--- src/rtl/riscv_pipe_pkg.sv ---
// Shared pipeline definitions: hazard FSM states, forward-select codes
// and the in-flight destination shadow entry.
package riscv_pipe_pkg;

    typedef enum logic [0:0] {
        ST_RUN   = 1'b0,
        ST_FLUSH = 1'b1
    } hz_state_e;

    localparam logic [1:0] FWD_RF  = 2'd0;
    localparam logic [1:0] FWD_EX  = 2'd1;
    localparam logic [1:0] FWD_MEM = 2'd2;
    localparam logic [1:0] FWD_WB  = 2'd3;

    typedef struct packed {
        logic       vld;
        logic [4:0] rd;
        logic       ld;
    } shadow_t;

    // An entry supplies a source only when it is live and not x0.
    function automatic logic entry_match(input shadow_t e, input logic [4:0] src);
        return e.vld && (e.rd != 5'd0) && (e.rd == src);
    endfunction

endpackage

--- src/rtl/hazard_fwd_sel.sv ---
// Forward-select for one decode source: the youngest in-flight writer wins.
module hazard_fwd_sel
    import riscv_pipe_pkg::*;
(
    input  logic [4:0] src_i,
    input  logic       used_i,
    input  shadow_t    ex_i,
    input  shadow_t    mem_i,
    input  shadow_t    wb_i,
    output logic [1:0] sel_o
);

    // Priority match EX > MEM > WB; unused sources read the register file.
    always_comb begin
        sel_o = FWD_RF;
        if (!used_i) begin
            sel_o = FWD_RF;
        end else if (entry_match(ex_i, src_i)) begin
            sel_o = FWD_EX;
        end else if (entry_match(mem_i, src_i)) begin
            sel_o = FWD_MEM;
        end else if (entry_match(wb_i, src_i)) begin
            sel_o = FWD_WB;
        end else begin
            sel_o = FWD_RF;
        end
    end

endmodule

--- src/rtl/hazard_ctrl.sv ---
// Decode-stage hazard controller: load-use stalls, taken-branch squash,
// memory freeze, operand forwarding selects and performance counters.
module hazard_ctrl
    import riscv_pipe_pkg::*;
#(
    parameter int unsigned FLUSH_CYCLES = 1,
    parameter int unsigned CNT_W        = 32
) (
    input  logic             clk,
    input  logic             rst_n,
    input  logic             instr_valid_dec_i,
    input  logic [4:0]       rs1_dec_i,
    input  logic [4:0]       rs2_dec_i,
    input  logic [4:0]       rd_dec_i,
    input  logic             uses_rs1_dec_i,
    input  logic             uses_rs2_dec_i,
    input  logic             writes_rd_dec_i,
    input  logic             is_load_dec_i,
    input  logic             branch_taken_ex_i,
    input  logic             mem_busy_i,
    output logic             stall_if_o,
    output logic             stall_dec_o,
    output logic             flush_dec_o,
    output logic             issue_dec_o,
    output logic [1:0]       fwd_rs1_sel_o,
    output logic [1:0]       fwd_rs2_sel_o,
    output logic [CNT_W-1:0] stall_cnt_o,
    output logic [CNT_W-1:0] flush_cnt_o
);

    localparam logic [2:0]       FCNT_LOAD  = 3'(FLUSH_CYCLES - 1);
    localparam bit               MULTI_SQ   = (FLUSH_CYCLES > 1);
    localparam logic [CNT_W-1:0] CNT_ONE    = {{(CNT_W-1){1'b0}}, 1'b1};
    localparam logic [CNT_W-1:0] CNT_MAX    = {CNT_W{1'b1}};

    hz_state_e        state_q, state_d;
    logic [2:0]       fcnt_q, fcnt_d;
    shadow_t          ex_q, ex_d, mem_q, mem_d, wb_q, wb_d;
    logic [CNT_W-1:0] stall_cnt_q, stall_cnt_d, flush_cnt_q, flush_cnt_d;

    logic [1:0] sel1_s, sel2_s;
    logic       load_use_s, squash_s;
    logic       stall_s, flush_s, issue_s;

    hazard_fwd_sel u_fwd_rs1 (
        .src_i  (rs1_dec_i),
        .used_i (uses_rs1_dec_i),
        .ex_i   (ex_q),
        .mem_i  (mem_q),
        .wb_i   (wb_q),
        .sel_o  (sel1_s)
    );

    hazard_fwd_sel u_fwd_rs2 (
        .src_i  (rs2_dec_i),
        .used_i (uses_rs2_dec_i),
        .ex_i   (ex_q),
        .mem_i  (mem_q),
        .wb_i   (wb_q),
        .sel_o  (sel2_s)
    );

    // Control priority (freeze > squash > load-use > issue) and next-state logic.
    always_comb begin
        state_d     = state_q;
        fcnt_d      = fcnt_q;
        ex_d        = ex_q;
        mem_d       = mem_q;
        wb_d        = wb_q;
        stall_cnt_d = stall_cnt_q;
        flush_cnt_d = flush_cnt_q;
        stall_s     = 1'b0;
        flush_s     = 1'b0;
        issue_s     = 1'b0;

        // A load in EX can only feed a source that the EX forward path matched.
        load_use_s = instr_valid_dec_i && ex_q.ld &&
                     ((sel1_s == FWD_EX) || (sel2_s == FWD_EX));
        squash_s   = (state_q == ST_FLUSH) || branch_taken_ex_i;

        if (mem_busy_i) begin
            stall_s = 1'b1;
        end else if (squash_s) begin
            flush_s = 1'b1;
        end else if (load_use_s) begin
            stall_s = 1'b1;
        end else begin
            issue_s = instr_valid_dec_i;
        end

        if (!mem_busy_i) begin
            wb_d     = mem_q;
            mem_d    = ex_q;
            ex_d.vld = issue_s && writes_rd_dec_i;
            ex_d.rd  = rd_dec_i;
            ex_d.ld  = is_load_dec_i;

            if (flush_s && (flush_cnt_q != CNT_MAX)) begin
                flush_cnt_d = flush_cnt_q + CNT_ONE;
            end else begin
                flush_cnt_d = flush_cnt_q;
            end
            if (stall_s && (stall_cnt_q != CNT_MAX)) begin
                stall_cnt_d = stall_cnt_q + CNT_ONE;
            end else begin
                stall_cnt_d = stall_cnt_q;
            end

            case (state_q)
                ST_RUN: begin
                    if (branch_taken_ex_i && MULTI_SQ) begin
                        state_d = ST_FLUSH;
                        fcnt_d  = FCNT_LOAD;
                    end else begin
                        state_d = ST_RUN;
                    end
                end
                ST_FLUSH: begin
                    fcnt_d = fcnt_q - 3'd1;
                    if (fcnt_q == 3'd1) begin
                        state_d = ST_RUN;
                    end else begin
                        state_d = ST_FLUSH;
                    end
                end
                default: begin
                    state_d = ST_RUN;
                    fcnt_d  = 3'd0;
                end
            endcase
        end else begin
            state_d = state_q;
        end
    end

    // Drive outputs; everything reads as idle while reset is asserted.
    always_comb begin
        if (!rst_n) begin
            stall_if_o    = 1'b0;
            stall_dec_o   = 1'b0;
            flush_dec_o   = 1'b0;
            issue_dec_o   = 1'b0;
            fwd_rs1_sel_o = FWD_RF;
            fwd_rs2_sel_o = FWD_RF;
        end else begin
            stall_if_o    = stall_s;
            stall_dec_o   = stall_s;
            flush_dec_o   = flush_s;
            issue_dec_o   = issue_s;
            fwd_rs1_sel_o = sel1_s;
            fwd_rs2_sel_o = sel2_s;
        end
    end

    assign stall_cnt_o = stall_cnt_q;
    assign flush_cnt_o = flush_cnt_q;

    // State, shadow and counter registers.
    always_ff @(posedge clk or negedge rst_n) begin
        if (!rst_n) begin
            state_q     <= ST_RUN;
            fcnt_q      <= 3'd0;
            ex_q        <= '{vld: 1'b0, rd: 5'd0, ld: 1'b0};
            mem_q       <= '{vld: 1'b0, rd: 5'd0, ld: 1'b0};
            wb_q        <= '{vld: 1'b0, rd: 5'd0, ld: 1'b0};
            stall_cnt_q <= {CNT_W{1'b0}};
            flush_cnt_q <= {CNT_W{1'b0}};
        end else begin
            state_q     <= state_d;
            fcnt_q      <= fcnt_d;
            ex_q        <= ex_d;
            mem_q       <= mem_d;
            wb_q        <= wb_d;
            stall_cnt_q <= stall_cnt_d;
            flush_cnt_q <= flush_cnt_d;
        end
    end

endmodule

--- config.mk ---
export PLATFORM = asap7
export DESIGN_NAME = hazard_ctrl
export DESIGN_NICKNAME = d
export VERILOG_FILES = /design/src/rtl/riscv_pipe_pkg.sv /design/src/rtl/hazard_fwd_sel.sv /design/src/rtl/hazard_ctrl.sv
export SDC_FILE = /design/constraint.sdc
export NUM_CORES = 1
export LEC_CHECK = 0
export ABC_AREA = 0
export BUFFER_PORTS_ARGS = -buffer_cell BUFx2_ASAP7_75t_R
export CAP_MARGIN = 40
export CORE_ASPECT_RATIO = 1.1
export CORE_MARGIN = 1
export CORE_UTILIZATION = 50
export CORNER = TC
export DETAILED_ROUTE_END_ITERATION = 12
export PLACE_DENSITY_LB_ADDON = 0.3
export SYNTH_ARGS = -nofsm -noshare
export SYNTH_HDL_FRONTEND = slang
export SYNTH_SLANG_ARGS = --single-unit
export TNS_END_PERCENT = 20
--- constraint.sdc ---
# times in ps, capacitances in fF
create_clock -name clk -period 350 [get_ports clk]
set_input_delay 17.5 -clock clk [delete_from_list [all_inputs] [get_ports clk]]
set_output_delay 17.5 -clock clk [all_outputs]
set_load 3 [all_outputs]
==> summary.md, run 1 <==
| Metric | Value |
|---|---|
| Final Non-Filler Cells | 842 |
| Vias per std cell | 6.41 |
| Die H | 14.6 um |
| Area growth syn-to-layout | 29.5% |
| Final GP Congestion | 0.528 |
| Number of CTS-inserted buffers | 9 |
| Final wirelength | 1510 um |
| Antenna diode count | 0 |
| Core area | 142 um^2 |
| Synth Instances | 485 |
| DRT antenna net count | 0 |
| H-tree depth | 3 |
| Crit share post-route | 1.02 |
| CTS root buf | BUFx4 |
| Largest net degree at the start of global routing | 39 |
| Nets | 769 |
| Drt first pass iters | 4 |
| Number of global-route vias before repair | 5290 |
| Fin Setup TNS | -30.1 ps |
| First DRT Iteration DRCs | 81 |
| Max VDD drop | 0.00243 V |
| Reg power frac | 0.436 |
| Most common cell after layout, fill and taps aside | BUFx2 |
| Required time of the critical path | 333 ps |
| Syn. warnings | 1 |
| Post-synth top area share | 0.457 |
| Worst Hold Margin | 2.77 ps |
| Die W | 13.5 um |
| Power per standard cell area | 7090 nW/um^2 |
| Leakage | 76.9 nW |
| Starting density of the core | 0.510 |
| Critical Path End Type | output port |
| Clk Latency, worst-skew pair | 66 ps |
| DR vias | 5394 |
| Final hold vios | 0 |
| CP max FO | 3 |
| Reg2Reg Depth | 9 |
| Sw Share | 0.334 |
| Internal power | 0.441 mW |
| DRC Markers | 0 |
| Place WS | -0.982 ps |
| Longest Clk Path Bufs | 2 |
| IO Port Bufs | 95 |
| DP Wirelength | 1130 um |
| # rows | 46 |
| Worst Hold Class | in -> async |
| Final core occ | 0.660 |
| Combinational Power Share | 0.291 |
| Status | finished with violations |
| Max Cap Viol | 0 |
| Critical Path Sink | stall_dec_o |
| CTS tree | done |
| Synth Cell Area | 72.1 um^2 |
| Reg-to-reg slack, setup | -5 ps |
| Gr ovfl total | 0 |
| Reg2reg start | ex_q[3] |
| Fin area | 93.4 um^2 |
| CTS Sinks | 87 |
| Io pins | 96 |
| Worst reg2reg path endpoint | stall_cnt_o[11] |
| Syn Area/Cell | 0.149 um^2 |
| WL/cell | 1.80 um |
| Final max-slew violation count | 0 |
| Cell taking the most area after synthesis | DFFASRHQNx1 |
| Critical path origin | ex_q[5] |
| Seq/Total Area, Yosys | 0.457 |
| RSZ-0062 raised after global routing | yes |
| Fin crit period | 358 ps |
| DP Area | 88.3 um^2 |
| Violated checks | setup timing |
| Worst path arrival time | 340 ps |
| First-pass GRT wire length | 2440 um |
| Most frequent cells in the layout | BUFx2, DFFASRHQNx1, TIEHIx1 |
| GRT Total Usage | 0.0968 |
| Full die area | 196 um^2 |
| Startpoint Class | flip-flop |
| Final Worst Setup Slack | -7.75 ps |
| Clock Skew | 4.38 ps |
| Placed cells | 789 |
| Clock transition at path regs | 27 ps |
| Setup Crit Path Kind | reg -> out |
| Tot Pwr | 0.662 mW |
| Net Sw Power | 0.221 mW |
| Largest cells by area after synthesis | DFFASRHQNx1, XNOR2x2, INVx1 |
| Final setup violation count | 7 |
| Seq cells post-synth | 87 |
| Max_slew headroom | 0.602 |
| Clock group share of total power | 0.272 |
| Post-synth cell types | 31 |
| Proportion of layout cells with a drive suffix above 1 | 0.411 |
| F_max | 2800 MHz |
| Least-Margin Pin Slew | 127 ps |
## flip-flops by register name (all words and copies together) (netlist names)
name	cells
mem_q	6
fcnt_q	3
wb_q	6
state_q	1
stall_cnt_o	32
flush_cnt_o	32
ex_q	7
## power by group through the flow
stage,registers [mW],clock network (mW),logic (mW)
2_1_floorplan,0.300,0,0.125
3_3_place_gp,0.297,0,0.177
3_5_place_dp,0.299,0,0.179
4_1_cts,0.289,0.183,0.192
5_1_grt,0.291,0.191,0.202
6_report,0.289,0.180,0.193
## layout make-up
| class | instances | area, um^2 |
|---|---|---|
| Clock buffer | 12 | 1.40 |
| Clock inverter | 4 | 0.321 |
| Fill cell | 738 | 48.1 |
| Inverter | 83 | 3.63 |
| Multi-Input combinational cell | 306 | 35.2 |
| Sequential cell | 87 | 33.0 |
| Tap cell | 92 | 2.68 |
| Tie cell | 87 | 3.81 |
| Timing Repair Buffer | 171 | 13.4 |
## worst min path at each step
stage / start / endpoint / slack (ps)
after floorplan: rst_n / ex_q[0] / -4
after global placement: rst_n / stall_cnt_o[27] / 35
after detailed placement: rst_n / stall_cnt_o[27] / 35
after CTS: rd_dec_i[3] / ex_q[4] / 0.9
after global routing: rd_dec_i[3] / ex_q[4] / 1
final: rst_n / stall_cnt_o[20] / 3
## repair_timing
| action | 4_1_cts | 5_1_grt |
|---|---|---|
| endpoints found under the setup margin | 8 | 27 |
| hold buffers | 20 | 3 |
| endpoints found under the hold margin | 35 | 3 |
| resized for setup | 8 | 4 |
| setup buffers | 12 | 1 |
| pin swaps | 12 | 8 |
| gates cloned | 1 | 0 |
## critical path: stages, from the launching register on
cell and delay (ps):
DFFASRHQNx1 69, BUFx3 28, XNOR2x1 20, OR4x1 42
BUFx3 23, NOR2x2 10, AO22x2 26, AO32x1 31
BUFx3 25
## cell usage after synthesis (all sizes together)
cell type  count
NOR3           4
OA22           1
AND5           6
OR3           37
NAND2         13
OA21          12
OR4           27
AND4           9
BUF            9
NAND3          1
XNOR2         63
NOR2          19
OA211          1
AOI21         15
AND2          27
INV           83
AOI22          4
DFFASRHQN     87
AO21          16
AO22           1
OR2           12
XOR2           7
OAI21          6
AO32           3
OR5            9
AND3          12
TIEHI          1
## layer usage
metal | wire length, um | part of all wire | global-route usage | up-vias
M1 | - | - | - | 2027
M2 | 510 | 0.34 | 0.202 | 2980
M3 | 809 | 0.53 | 0.208 | 320
M4 | 135 | 0.089 | 0.0245 | 67
M5 | 58 | 0.038 | 0.0368 | 0
M6 | 0 | 0 | 0 | 0
M7 | 0 | 0 | 0 | -
## kinds of logic (layout without fill, tap and decap cells)
logic type	count (synthesis)	count (layout)	share of synthesized area
and+or+nand+nor	176	176	0.234
DFF	87	87	0.457
other	1	87	0.000606
AOI/OAI and AO/OA	59	60	0.0889
xor gates and xnor gates	70	70	0.157
buffers and inverters	92	270	0.0615
No activity file was read; power rests on OpenSTA's default activity.
==> inputs of run 2 (changes only) <==
MAX_ROUTING_LAYER = M5   (was unset)
==> run 2 against run 1 <==
Compared with the run above:
- via count shrank 0.13%
- register-to-register slack lost 3 ps
- non-clock buffer count grew 3
- sequential share of layout area is essentially flat
- critical endpoint is now stall_if_o
- clock skew grew 0.69 ps
- the flow still finishes with violations (setup timing)
==> summary.md, run 2 (synthesized netlist as in run 1, its figures left out) <==
| Metric | Value |
|---|---|
| WL M4 | 125 um (-7.4%) |
| DP Wirelength | 1140 um (+0.95%) |
| Fin crit period | 359 ps (+0.988 ps) |
| Full die area | 196 um^2 (unchanged) |
| DR vias | 5387 (-0.13%) |
| Layout fillers | 765 (+3.7%) |
| CP max stage delay | 77 ps (+8 ps) |
| Max Cap Viol | 0 (unchanged) |
| DRT antenna net count | 0 (unchanged) |
| Number of global-route vias before repair | 5201 (-1.7%) |
| First-pass GRT wire length | 2440 um (-0.12%) |
| Most common cell after layout, fill and taps aside | BUFx2 |
| Number of CTS-inserted buffers | 9 (unchanged) |
| Top cell by count, worst path | BUFx3 |
| Place WS | -1.11 ps (-0.129 ps) |
| Multi-input logic area | 35.2 um^2 (unchanged) |
| RSZ-0062 raised after global routing | yes |
| CTS root buf | BUFx4 |
| Crit path max-delay cell type | DFFASRHQNx1 |
| DRC Markers | 0 (unchanged) |
| Starting density of the core | 0.510 (unchanged) |
| Startpoint Class | flip-flop |
| Final Worst Setup Slack | -8.74 ps (-0.988 ps) |
| GRT Total Usage | 0.126 (+0.0291) |
| Area growth syn-to-layout | 29.5% (about the same) |
| Crit share post-route | 1.02 (+0.00282) |
| CTS Sinks | 87 (unchanged) |
| Least-Margin Pin Slew | 132 ps (+4.61 ps) |
| Clk Latency, worst-skew pair | 66 ps (about the same) |
| First DRT Iteration DRCs | 100 (+23%) |
| Max VDD drop | 0.00206 V (-15%) |
| Final Non-Filler Cells | 844 (+0.24%) |
| Final max-slew violation count | 0 (unchanged) |
| Power per standard cell area | 6910 nW/um^2 (-2.6%) |
| Proportion of layout cells with a drive suffix above 1 | 0.412 (+0.00157) |
| Die W | 13.5 um (unchanged) |
| Max_slew headroom | 0.587 (-0.0144) |
| Nets | 772 (+0.39%) |
| # rows | 46 (unchanged) |
| Required time of the critical path | 333 ps (about the same) |
| Setup Crit Path Kind | reg -> out |
| CP max FO | 4 (+1) |
| Longest Clk Path Bufs | 2 (unchanged) |
| Core area | 142 um^2 (unchanged) |
| Vias per std cell | 6.38 (-0.37%) |
| CTS tree | done |
| Clock Skew | 5.07 ps (+0.689 ps) |
| DRT M2 WL | 539 um (+5.7%) |
| Final hold vios | 0 (unchanged) |
| Antenna diode count | 0 (unchanged) |
| Die H | 14.6 um (unchanged) |
| Status | finished with violations |
| Most frequent cells in the layout | BUFx2, DFFASRHQNx1, TIEHIx1 |
| M3 wire len | 792 um (-2.1%) |
| F_max | 2790 MHz (-0.28%) |
| WL/cell | 1.81 um (+0.75%) |
| Placed cells | 789 (unchanged) |
| Final setup violation count | 9 (+2) |
| IO Port Bufs | 95 (unchanged) |
| Largest net degree at the start of global routing | 39 (unchanged) |
| Worst path arrival time | 341 ps (about the same) |
| H-tree depth | 3 (unchanged) |
| CP Cell Sequence | BUFx3, XNOR2x1, OR4x1, NOR2x1, AO22x2, AO32x1, BUFx3 |
| Gr ovfl total | 0 (unchanged) |
| Register Area | 33.0 um^2 (unchanged) |
| Violated checks | setup timing |
| Drt first pass iters | 4 (unchanged) |
| Leakage | 77.3 nW (+0.50%) |
| Worst Hold Class | in -> async |
| Final GP Congestion | 0.583 (+10%) |
| Final wirelength | 1530 um (+0.99%) |
| Critical Path End Type | output port |
| Io pins | 96 (unchanged) |
| Clock transition at path regs | 27 ps (about the same) |
## run 2: cell count changes in the layout (fill, tap and decap cells not counted)
cell / change
BUFx10: -2
BUFx8: +1
BUFx3: +2
INVx4: +1
## run 2: what timing repair did
item,CTS,global route
gates cloned,1,1
setup buffers,11,4
pin swaps,10,15
resized for setup,7,5
endpoints found under the setup margin,8,31
endpoints found under the hold margin,35,4
hold buffers,19,4
## run 2: stage by stage
step / utilization / instance area (um^2) / hold WS (ps) / TNS (ps) / power [mW]
after floorplan: - / 75.9 / -3.66 / 0 / 0.426
after global placement: 0.624 / 88.3 / 35.2 / 0 / 0.474
after detailed placement: 0.624 / 88.3 / 34.9 / -1.11 / 0.478
after CTS: 0.654 / 92.5 / 0.362 / -32.6 / 0.648
after global routing: 0.660 / 93.4 / 0.803 / -203 / 0.667
final: 0.660 / 93.4 / 4.59 / -51.2 / 0.645
## run 2: cell type report
type,instances,area share
inverters,83,0.0389
clock buffers,10,0.0117
well taps,92,0.0287
multi-input cells,306,0.376
repair buffers,174,0.146
tie cells,87,0.0407
clock inverters,5,0.00437
flip-flops and latches,87,0.353
## run 2: path summary, 6_finish.rpt
| path | start | end | slack, ps | cells past startpoint |
|---|---|---|---|---|
| worst max-delay path | ex_q[2] | stall_if_o | -9 | 7 |
| max in group asynchronous | rst_n | mem_q[4] | 303 | 3 |
| worst min register to register | stall_cnt_o[25] | stall_cnt_o[25] | 62 | 1 |
| worst max register to register | ex_q[1] | stall_cnt_o[11] | -9 | 9 |
| min in group clk | rd_dec_i[3] | ex_q[4] | 5 | 4 |
| worst min-delay path | rst_n | stall_cnt_o[16] | 5 | 3 |
## run 2: power by group
| group | internal, mW | total (mW) | switching, mW |
|---|---|---|---|
| Sequential | 0.263 | 0.289 | 0.0266 |
| Combinational | 0.0993 | 0.191 | 0.0919 |
| Clock | 0.0624 | 0.164 | 0.102 |
| Total | 0.425 | 0.645 | 0.220 |
## run 2: routing by layer
metal  GRT usage  share of wire  vias to the layer above
M7             -              0                        -
M6             -              0                        0
M5        0.0404          0.047                        0
M4        0.0196          0.082                       74
M3         0.202           0.52                      336
M2         0.209           0.35                     2944
M1             -              -                     2033
## run 2: critical path: cells and delay by family, from the launching register on
kind | cells | cell delay [ps]
AOI/OAI and AO/OA | 2 | 63
xor gates and xnor gates | 1 | 19
buffers and inverters | 2 | 55
DFF | 1 | 77
and+or+nand+nor | 2 | 60
==> inputs of run 3 (changes only) <==
==> constraint.sdc (replaced) <==
# times in ps, capacitances in fF
create_clock -name clk -period 350 [get_ports clk]
set_input_delay 17.5 -clock clk [delete_from_list [all_inputs] [get_ports clk]]
set_output_delay 17.5 -clock clk [all_outputs]
set_load 2 [all_outputs]
==> run 3 against run 2 <==
Compared with the run above:
- the run still ends with setup timing unresolved
- non-clock buffer count up 6
- sequential cell count unchanged
- clock power up 9%
- sequential power about the same
- combinational power down 2%
- core utilization up 0.69 points
- clock skew up 0.17 ps
- worst hold slack worse by 1.8 ps
- design area up 1.0%
- final cell count up 0.83%
- total power up 1.4%
- worst setup slack worse by 2.3 ps
- critical endpoint is now stall_cnt_o[11]
==> summary.md, run 3 (synthesized netlist as in run 1, its figures left out) <==
| Metric | Value |
|---|---|
| Max VDD drop | 0.00227 V (+10%) |
| RSZ-0062 raised after global routing | yes |
| Clk Latency, worst-skew pair | 66 ps (about the same) |
| Clock Skew | 5.24 ps (+0.171 ps) |
| Final core occ | 0.667 (+0.00690) |
| Final GP Congestion | 0.592 (+1.6%) |
| Leakage | 79.1 nW (+2.3%) |
| Final hold vios | 0 (unchanged) |
| CTS tree | done |
| Violated checks | setup timing |
| Final wirelength | 1530 um (-0.26%) |
| Critical path depth | 9 (+2) |
| DR vias | 5305 (-1.5%) |
| GRT Total Usage | 0.127 (+0.00140) |
| Drt first pass iters | 4 (unchanged) |
| Status | finished with violations |
| Net Sw Power | 0.216 mW (-2.0%) |
| Critical Path End Type | flip-flop |
| Most common cell after layout, fill and taps aside | BUFx2 |
| Full die area | 196 um^2 (unchanged) |
| Layout fillers | 733 (-4.2%) |
| Io pins | 96 (unchanged) |
| CP Cell Sequence | BUFx3, XNOR2x2, OR3x1, OR4x1, BUFx3, AOI22x1, BUFx6f, AND4x1, XNOR2x2 |
| DRT antenna net count | 0 (unchanged) |
| Internal power | 0.438 mW (+3.2%) |
| Nets | 778 (+0.78%) |
| Clock group share of total power | 0.273 (+0.018) |
| Vias per std cell | 6.23 (-2.3%) |
| Fin area | 94.4 um^2 (+1.0%) |
| Longest Clk Path Bufs | 2 (unchanged) |
| Worst path arrival time | 422 ps (+80 ps) |
| Max_slew headroom | 0.580 (-0.00755) |
| Number of CTS-inserted buffers | 9 (unchanged) |
| Reg2Reg Depth | 9 (unchanged) |
| CTS Sinks | 87 (unchanged) |
| Area growth syn-to-layout | 30.9% |
| First-pass GRT wire length | 2470 um (+1.3%) |
| Tot Pwr | 0.654 mW (+1.4%) |
| Crit path max-delay cell type | DFFASRHQNx1 |
| Worst Hold Class | in -> async |
| Starting density of the core | 0.510 (unchanged) |
| F_max | 2770 MHz (-0.64%) |
| WL/cell | 1.79 um (-1.1%) |
| DP Wirelength | 1140 um (-0.18%) |
| H-tree depth | 3 (unchanged) |
| IO Port Bufs | 95 (unchanged) |
| Crit-path leading delay family | simple AND/OR/NAND/NOR gates |
| Core area | 142 um^2 (unchanged) |
| Least-Margin Pin Slew | 134 ps (+2.42 ps) |
| Largest net degree at the start of global routing | 43 (+10%) |
| Final setup violation count | 15 (+6) |
| Clock transition at path regs | 29 ps (+2 ps) |
| Sw Share | 0.330 (-0.0114) |
| Gr ovfl total | 0 (unchanged) |
| Setup Crit Path Kind | reg -> reg |
| Fin Setup TNS | -51.4 ps (-0.198 ps) |
| First DRT Iteration DRCs | 87 (-13%) |
| Proportion of layout cells with a drive suffix above 1 | 0.420 (+0.00806) |
| Crit share post-route | 1.03 (+0.00657) |
| Startpoint Class | flip-flop |
| M3 wire len | 789 um (-0.38%) |
| Antenna diode count | 0 (unchanged) |
| Final max-slew violation count | 0 (unchanged) |
| Die W | 13.5 um (unchanged) |
| CP max FO | 6 (+2) |
| WP buf/inv | 3 (+1) |
| CP max stage delay | 68 ps (-9 ps) |
| WL M4 | 121 um (-3.2%) |
| Place WS | -1.08 ps (+0.0353 ps) |
| DRC Markers | 0 (unchanged) |
| Most frequent cells in the layout | BUFx2, DFFASRHQNx1, TIEHIx1 |
| Number of global-route vias before repair | 5237 (+0.69%) |
| DP Area | 88.3 um^2 (unchanged) |
| Power per standard cell area | 6930 nW/um^2 (+0.38%) |
| Combinational Power Share | 0.285 (-0.012) |
| DRT M2 WL | 542 um (+0.56%) |
| Reg power frac | 0.442 (-0.007) |
| Die H | 14.6 um (unchanged) |
| CTS root buf | BUFx4 |
| Final Worst Setup Slack | -11.0 ps (-2.30 ps) |
| Max Cap Viol | 0 (unchanged) |
| # rows | 46 (unchanged) |
| Required time of the critical path | 411 ps (+78 ps) |
| Fin crit period | 361 ps (+2.30 ps) |
## run 3: cell count changes in the layout (fill, tap and decap cells not counted)
cell,previous run,this run
INVx3,2,1
NOR3x2,0,1
NAND2x2,0,1
NAND2x1,13,12
BUFx3,61,66
BUFx10,0,1
BUFx2,112,113
BUFx6f,1,2
NOR3x1,4,3
## run 3: worst register-to-register path: cells and delay by family, from the launching register on
| kind | cells | stage delay (ps) |
|---|---|---|
| simple gates | 3 | 116 |
| buf+inv | 3 | 79 |
| xor+xnor | 2 | 71 |
| flops | 1 | 68 |
| compound gates | 1 | 21 |
## run 3: area by class of cell
class                      count  area, um^2  share of cell area
sequential                    87        33.0               0.349
clock inverter                 4       0.335             0.00355
inverter                      83        3.63              0.0385
multi-input combinational    306        35.4               0.375
tap                           92        2.68              0.0284
timing repair buffer         180        14.2               0.151
tie                           87        3.81              0.0403
clock buffer                  12        1.37              0.0145
## run 3: worst paths after layout
check	end	slack (ps)	start
worst min register to register	stall_cnt_o[25]	61	stall_cnt_o[25]
min in group clk	mem_q[5]	13	mem_busy_i
worst min-delay path	stall_cnt_o[27]	3	rst_n
max in group asynchronous	flush_cnt_o[16]	302	rst_n
worst max-delay path	stall_cnt_o[11]	-11	ex_q[4]
worst max register to register	stall_cnt_o[11]	-11	ex_q[4]
## run 3: metrics by stage
stage	cells	hold WS [ps]
2_1_floorplan	571	-3.66
3_3_place_gp	789	32.2
3_5_place_dp	789	31.1
4_1_cts	841	0.0739
5_1_grt	851	4.00
6_report	851	2.76
## run 3: power by group through the flow
stage / sequential, mW / clock, mW / combinational (mW)
6_report: 0.289 / 0.178 / 0.187
3_5_place_dp: 0.298 / 0 / 0.174
3_3_place_gp: 0.297 / 0 / 0.171
5_1_grt: 0.292 / 0.189 / 0.196
2_1_floorplan: 0.300 / 0 / 0.120
4_1_cts: 0.289 / 0.181 / 0.186
## run 3: what timing repair did
item                                    in CTS  in global routing
endpoints found under the setup margin       8                 31
resized for setup                            8                  7
pin swaps                                   20                 17
endpoints found under the hold margin       31                  4
setup buffers                               15                  5
gates cloned                                 1                  1
hold buffers                                20                  4
## run 3: routing by layer
| layer | global-route usage | part of all wire | vias to the layer above |
|---|---|---|---|
| M5 | 0.0398 | 0.047 | 0 |
| M4 | 0.0204 | 0.079 | 74 |
| M7 | - | 0 | - |
| M3 | 0.208 | 0.52 | 287 |
| M6 | - | 0 | 0 |
| M2 | 0.208 | 0.36 | 2899 |
| M1 | - | - | 2045 |
